--- config.mk ---
export PLATFORM = asap7
export DESIGN_NAME = bcd_counter_div
export DESIGN_NICKNAME = d
export VERILOG_FILES = /design/src/rtl/bcd_counter_div.sv
export SDC_FILE = /design/constraint.sdc
export NUM_CORES = 1
export LEC_CHECK = 0
export ABC_AREA = 1
export BUFFER_PORTS_ARGS = -buffer_cell BUFx2_ASAP7_75t_R
export CORE_ASPECT_RATIO = 0.8
export CORE_MARGIN = 2.5
export CORE_UTILIZATION = 45
export CORNER = BC
export CTS_BUF_LIST = BUFx16f_ASAP7_75t_R
export CTS_CLUSTER_DIAMETER = 40
export DETAILED_ROUTE_END_ITERATION = 10
export PLACE_DENSITY_LB_ADDON = 0.25
export SLEW_MARGIN = 40
export SYNTH_ARGS = -nofsm -noshare
export SYNTH_HDL_FRONTEND = slang
export SYNTH_SLANG_ARGS = --single-unit
--- constraint.sdc ---
# times in ps, capacitances in fF
create_clock -name clk -period 240 [get_ports clk]
set_clock_uncertainty 10 [all_clocks]
set_input_delay 48 -clock clk [delete_from_list [all_inputs] [get_ports clk]]
set_output_delay 48 -clock clk [all_outputs]
set_load 1 [all_outputs]
--- src/rtl/bcd_counter_div.sv ---
`default_nettype none
// ============================================================================
//  Module      : bcd_counter_div
//  Description : Two-digit BCD up/down counter, modulo MOD_VAL, advanced once
//                every DIV_CNT enabled clock cycles by a built-in prescaler.
//                Provides synchronous clear and checked parallel load, plus
//                registered one-cycle tick and carry (wrap) pulses.
//  Revision    : 1.0 - initial release
// ============================================================================
module bcd_counter_div #(
    parameter int DIV_CNT = 100_000_000,
    parameter int MOD_VAL = 60
) (
    input  logic       clk,
    input  logic       rst_n,
    input  logic       en,
    input  logic       up,
    input  logic       clr,
    input  logic       load,
    input  logic [3:0] load_tens,
    input  logic [3:0] load_ones,
    output logic [3:0] ones,
    output logic [3:0] tens,
    output logic       tick,
    output logic       carry
);

    // Prescaler width is ceil(log2(DIV_CNT)); guard the degenerate case.
    localparam int              c_presc_w    = (DIV_CNT > 1) ? $clog2(DIV_CNT) : 1;
    localparam logic [c_presc_w-1:0] c_presc_last = c_presc_w'(DIV_CNT - 1);

    // Highest displayable value split into its BCD digits.
    localparam logic [3:0]      c_max_tens   = 4'((MOD_VAL - 1) / 10);
    localparam logic [3:0]      c_max_ones   = 4'((MOD_VAL - 1) % 10);

    logic [c_presc_w-1:0] r_presc;
    logic [3:0]           r_ones;
    logic [3:0]           r_tens;
    logic                 r_tick;
    logic                 r_carry;

    logic                 w_step;
    logic                 w_load_ok;
    logic                 w_wrap;
    logic [3:0]           w_next_ones;
    logic [3:0]           w_next_tens;

    // A count step happens on the enabled cycle where the prescaler is at its last value.
    assign w_step = en && (r_presc == c_presc_last);

    // Load value must be valid BCD and below MOD_VAL, compared digit-wise.
    assign w_load_ok = (load_tens <= 4'd9) && (load_ones <= 4'd9) &&
                       ((load_tens < c_max_tens) ||
                        ((load_tens == c_max_tens) && (load_ones <= c_max_ones)));

    // Next digit values for a step in the current direction, per-digit BCD arithmetic.
    always_comb begin
        w_next_ones = r_ones;
        w_next_tens = r_tens;
        w_wrap      = 1'b0;
        if (up) begin
            if ((r_tens == c_max_tens) && (r_ones == c_max_ones)) begin
                w_next_ones = 4'd0;
                w_next_tens = 4'd0;
                w_wrap      = 1'b1;
            end else if (r_ones == 4'd9) begin
                w_next_ones = 4'd0;
                w_next_tens = r_tens + 4'd1;
            end else begin
                w_next_ones = r_ones + 4'd1;
            end
        end else begin
            if ((r_tens == 4'd0) && (r_ones == 4'd0)) begin
                w_next_ones = c_max_ones;
                w_next_tens = c_max_tens;
                w_wrap      = 1'b1;
            end else if (r_ones == 4'd0) begin
                w_next_ones = 4'd9;
                w_next_tens = r_tens - 4'd1;
            end else begin
                w_next_ones = r_ones - 4'd1;
            end
        end
    end

    // Prescaler: cleared by clr/load, otherwise advances and rolls over while enabled.
    always_ff @(posedge clk or negedge rst_n) begin
        if (!rst_n) begin
            r_presc <= '0;
        end else if (clr || load) begin
            r_presc <= '0;
        end else if (en) begin
            if (w_step) begin
                r_presc <= '0;
            end else begin
                r_presc <= r_presc + 1'b1;
            end
        end
    end

    // Digits: clr beats load beats step; a rejected load falls back to 00.
    always_ff @(posedge clk or negedge rst_n) begin
        if (!rst_n) begin
            r_ones <= 4'd0;
            r_tens <= 4'd0;
        end else if (clr) begin
            r_ones <= 4'd0;
            r_tens <= 4'd0;
        end else if (load) begin
            if (w_load_ok) begin
                r_ones <= load_ones;
                r_tens <= load_tens;
            end else begin
                r_ones <= 4'd0;
                r_tens <= 4'd0;
            end
        end else if (w_step) begin
            r_ones <= w_next_ones;
            r_tens <= w_next_tens;
        end
    end

    // Pulses: one cycle after a step that was not overridden by clr or load.
    always_ff @(posedge clk or negedge rst_n) begin
        if (!rst_n) begin
            r_tick  <= 1'b0;
            r_carry <= 1'b0;
        end else begin
            r_tick  <= w_step && !clr && !load;
            r_carry <= w_step && w_wrap && !clr && !load;
        end
    end

    assign ones  = r_ones;
    assign tens  = r_tens;
    assign tick  = r_tick;
    assign carry = r_carry;

endmodule
`default_nettype wire

==> flow_summary.toml, run 1 <==
[layout]
multi_input_area_sq_um = 24.54
syn2layout_area_growth_pct = 15.83
drive_above_1_share_pct = 22.65
fin_nets = 406
fillers = 476
diodes = 0
regArea_sq_um = 14.03
fin_util_pct = 55.47

[global_route]
grt_use_total_pct = 4.728
grt-ovfl-total = 0
grt_max_degree = 38
grt_pass1_vias = 2663
grt_pass1_wl_mm = 1.302

[cts]
cts_sinks = 37
clk_path_buf_depth = 2
cts_hold_buf = 0
post_cts_resize_count = 0
htreeDepth = 2
cts_tree = "done"
numCtsBuffers = 5
root_buffer = "BUFx16f"
clk_pin_slew_worst_paths_ps = 8
cts_setup_buffers = 0
clk_latency_ps = 32

[route]
drt-m2-wl_um = 339
wl_m4_um = 63
ant_nets = 0
detailroute.via_count = 2874
m3_length_um = 369
drc = 0
avgRoutedWirePerCell_um = 1.770
routed_wl_um = 802
dr.pass1.iters = 2
dr.first_iter.drc_count = 53
avgViaCountPerCell = 6.344

[sta]
rsz0062_at_grt = "no"
slew_viol_final = 0
fmax_mhz = 4644
fin_tns_setup_ps = 0
setup_viol = 0
tightestPinTransition_ps = 138.4
min_period_ps = 215.3
slew_headroom_pct = 56.75
finalHoldViolCount = 0
setup_ws_ps = 24.66
final.period_utilization_pct = 89.73

[critical_path]
r2r_end = "r_presc[26]"
rrSetupSlack_ps = 25
critPathMaxFanout = 7
end_kind = "register"
start_kind = "register"
r2r_start = "r_presc[8]"
critPathCapture = "r_presc[26]"
cp_data_required_time_ps = 247
crit_arrival_ps = 222
critPathLaunch = "r_presc[8]"
criticalPathCategory = "reg2reg"
r2r_cells = 8

[power_and_ir_drop]
fin_total_pwr_uw = 554.7
total_leakage_power_uw = 0.02308
ir_drop_mv = 6.394
power_per_cell_area_mw_per_mm2 = 11610

[die]
row_count = 30
dieArea_sq_um = 213.0
die_w_um = 15.71
die_h_um = 13.56
io_pins = 24
coreArea_sq_um = 86.17
start_util_pct = 47.88

[yosys]
synthTopCellsByCount = "47 x NAND2x1, 42 x NOR2x1, 40 x INVx1"
synth.area.top_cells = "DFFASRHQNx1 34%, NAND2x1 10%, NOR2x1 8.9%"
synth_seq_area_share_pct = 33.99
synth_area_sq_um = 41.26
syn_inst = 328
synth_top_area_share_pct = 33.99
synth_ff_type = "DFFASRHQNx1"
yosysMostFrequentCell = "NAND2x1"
synth-async-reset-ratio_pct = 100.0
avgSynthCellArea_sq_um = 0.1258
synthDistinctLibCells = 30
yosysWarnings = 1
ys_ff_latch = 37
synth.largest_area_cell = "DFFASRHQNx1"

[run_status]
status = "completed"

[worst_hold_path]
hold_class = "in2async"

[placed_design]
gp_congestion = 0.5837
io_buffers = 23
place_ws_ps = 27.58
dp_hpwl_um = 658.3

[job]
cap_violations = 0
[critical path, cell delays in order, from the launching register on]
cell and delay, ps:
DFFASRHQNx1 52, NOR2x1 21, AND3x1 32, NAND2x2 19, INVx3 15, AND2x4 17
NAND2x1 8, AND2x2 17, NOR2x1 8
[power by group]
group / switching, uW / internal (uW) / leakage, uW
Combinational: 73.1 / 44.1 / 0.0177
Clock: 93.0 / 192 / 0.00168
Sequential: 10.5 / 142 / 0.00374
Total: 177 / 378 / 0.0231
[kinds of logic after synthesis]
| family | Yosys count | share of synthesized area (%) |
|---|---|---|
| AOI/OAI and AO/OA | 64 | 17.28 |
| xor gates and xnor gates | 9 | 3.498 |
| buffers and inverters | 51 | 6.431 |
| and+or+nand+nor | 166 | 38.69 |
| other | 1 | 0.1060 |
| DFF | 37 | 33.99 |
[state kept, by name, indices dropped and copies added (netlist names)]
| name | cells |
|---|---|
| r_presc | 27 |
| ones | 4 |
| tens | 4 |
| carry | 1 |
| tick | 1 |
[stage by stage]
step                      instances  hold slack, ps  instance area [sq um]
final                           453           23.59                  47.79
after floorplan                 364           21.10                  42.84
after global placement          445           34.95                  46.06
after global routing            453           24.74                  47.79
after detailed placement        445           35.63                  46.06
after CTS                       453           24.05                  47.79
[how the worst min path moves through the flow]
stage / from / endpoint / slack (ps)
finish: rst_n / ones[2] / 24
global route: load_tens[1] / tens[1] / 25
CTS: load_tens[1] / tens[1] / 24
detailed placement: tens[3] / tens[3] / 36
global placement: tens[3] / tens[3] / 35
floorplan: rst_n / carry / 21
[cells in the final DEF, fill, tap and decap left out, drive strengths merged, types with 16 or more instances in the layout]
cell type   n
INV        47
AOI21      16
BUF        33
OAI21      21
AND3       20
NOR2       46
NAND2      51
TIEHI      37
DFFASRHQN  37
AND2       26
[area by class of cell]
cell class	instances	area share, %
multi-input cells	239	51.34
flip-flops and latches	37	29.35
clock inverters	3	0.2746
clock buffers	5	3.356
inverters	44	4.210
tie cells	37	3.386
well taps	60	3.661
repair buffers	28	4.423
[routing by layer]
metal  share of wire (%)  global-route usage [%]  vias up
M5                   3.7                   1.681        0
M1                     -                       -     1140
M3                    46                   8.665      133
M6                     0                       0        0
M4                   7.9                   1.232       25
M7                     0                       0        -
M2                    42                   11.43     1576
No activity file was read; power rests on OpenSTA's default activity.
==> run 2: changes to the inputs <==
--- a/config.mk
+++ b/config.mk
@@ -7,7 +7,7 @@
 export LEC_CHECK = 0
 export ABC_AREA = 1
 export BUFFER_PORTS_ARGS = -buffer_cell BUFx2_ASAP7_75t_R
-export CORE_ASPECT_RATIO = 0.8
+export CORE_ASPECT_RATIO = 0.75
 export CORE_MARGIN = 2.5
 export CORE_UTILIZATION = 45
 export CORNER = BC
==> run 2 against run 1 <==
  * Setup slack lost 0.68 ps
  * Register-to-register slack is essentially flat
  * Sequential cell count is the same
  * Clock power is essentially flat
  * First-iteration DRC count grew 9.4%
  * Non-clock buffer count is the same
  * Hold slack gained 0.87 ps
  * Final cell count shrank 0.66%
  * Largest cell class unchanged
==> flow_summary.toml, run 2 (synthesized netlist as in run 1, its figures left out) <==
[layout]
fin_nets = 406
stdcell_count = 450
diodes = 0
final_common_cell = "NAND2x1"
fillers = 492
syn2layout_area_growth_pct = 15.62
largest_register_ffs = 27
top_register = "r_presc"
final_cell_mix = "47 x NAND2x1, 42 x NOR2x1, 41 x INVx1"
drive_above_1_share_pct = 22.96

[power_and_ir_drop]
ir_drop_mv = 6.954
power_per_cell_area_mw_per_mm2 = 11630
total_leakage_power_uw = 0.02308

[route]
wl_m4_um = 59
dr.pass1.iters = 4
avgViaCountPerCell = 6.544
m3_length_um = 369
detailroute.via_count = 2945
drc = 0
ant_nets = 0
routed_wl_um = 812
drt-m2-wl_um = 357
avgRoutedWirePerCell_um = 1.804
dr.first_iter.drc_count = 58

[die]
start_util_pct = 47.84
dieArea_sq_um = 213.4
row_count = 29
die_h_um = 13.29
coreArea_sq_um = 86.26
io_pins = 24
die_w_um = 16.06

[global_route]
grt_max_degree = 38
grt_pass1_vias = 2599
grt_use_total_pct = 4.646
grt-ovfl-total = 0
grt_pass1_wl_mm = 1.309

[cts]
root_buffer = "BUFx16f"
clk_latency_ps = 32
cts_sinks = 37
clk_pin_slew_worst_paths_ps = 9
cts_setup_buffers = 0
numCtsBuffers = 5
htreeDepth = 2
clk_path_buf_depth = 2
post_cts_resize_count = 0
cts_hold_buf = 0
cts_tree = "done"

[run_status]
status = "completed"

[critical_path]
cpMaxStageDelayCell = "DFFASRHQNx1"
critPathMaxFanout = 7
crit_family = "simple AND/OR/NAND/NOR gates"
crit_path_cell_trace = "NOR2x1 > AND3x1 > NAND2x2 > INVx3 > AND2x4 > NAND2x1 > AND2x2 > NOR2x1"
criticalPathCategory = "reg2reg"
cp_data_required_time_ps = 247
crit_top_cell = "NOR2x1"
crit_buf_inv = 1
end_kind = "register"
start_kind = "register"
crit_arrival_ps = 223
critPathMaxStageDelay_ps = 52

[sta]
finalHoldViolCount = 0
slew_headroom_pct = 56.84
slew_viol_final = 0
fin_tns_setup_ps = 0
setup_viol = 0
tightestPinTransition_ps = 138.1
final.period_utilization_pct = 90.01
min_period_ps = 216.0
fmax_mhz = 4629
rsz0062_at_grt = "no"

[worst_hold_path]
hold_class = "in2async"

[placed_design]
dp.cells = 443
dp_hpwl_um = 662.4
io_buffers = 23
gp_congestion = 0.5598

[job]
cap_violations = 0
## run 2: worst reg2reg max path, stage by stage (launching register included)
cell,delay (ps)
DFFASRHQNx1,52
NOR2x1,23
AND3x1,32
NAND2x2,19
INVx3,15
AND2x4,18
NAND2x1,8
AND2x2,17
NOR2x1,8
## run 2: worst paths after layout
path | startpoint | end | slack [ps] | depth (start not counted)
hold reg to reg | tens[3] | tens[3] | 35 | 1
max in group asynchronous | rst_n | r_presc[19] | 160 | 1
setup reg to reg | r_presc[8] | r_presc[26] | 24 | 8
hold / removal | rst_n | ones[2] | 24 | 1
min in group clk | load_tens[1] | tens[1] | 25 | 3
setup / recovery | r_presc[8] | r_presc[26] | 24 | 8
## run 2: per-layer routing
metal / up-vias / track usage (%) / share of wire [%]
M3: 135 / 8.253 / 45
M1: 1139 / - / -
M7: - / 0 / 0
M5: 0 / 1.322 / 3.1
M2: 1643 / 11.70 / 44
M6: 0 / 0 / 0
M4: 28 / 1.335 / 7.3
## run 2: per-stage QoR
stage               cell area [sq um]  total power [uW]  util (%)  hold WS, ps  worst slack, ps
floorplan                       42.84             246.8         -        21.10            39.56
global placement                46.00             271.4     53.33        34.34            28.98
detailed placement              46.00             272.5     53.33        35.27            27.46
CTS                             47.71             557.7     55.31        23.61            26.74
global route                    47.71             572.7     55.31        24.36            18.35
finish                          47.71             554.7     55.31        24.46            23.97
## run 2: power breakdown
part	switching, uW	internal, uW
Clock	93.6	191
Combinational	73.2	44.1
Sequential	10.3	142
Total	177	378
## run 2: area by class of cell
type,count,area (sq um),share of cell area (%)
inverter,44,2.012,4.218
tap,58,1.691,3.545
clock inverter,2,0.1021,0.2139
timing repair buffer,28,2.114,4.432
tie,37,1.618,3.392
clock buffer,5,1.604,3.362
multi-input combinational,239,24.54,51.44
sequential,37,14.03,29.40
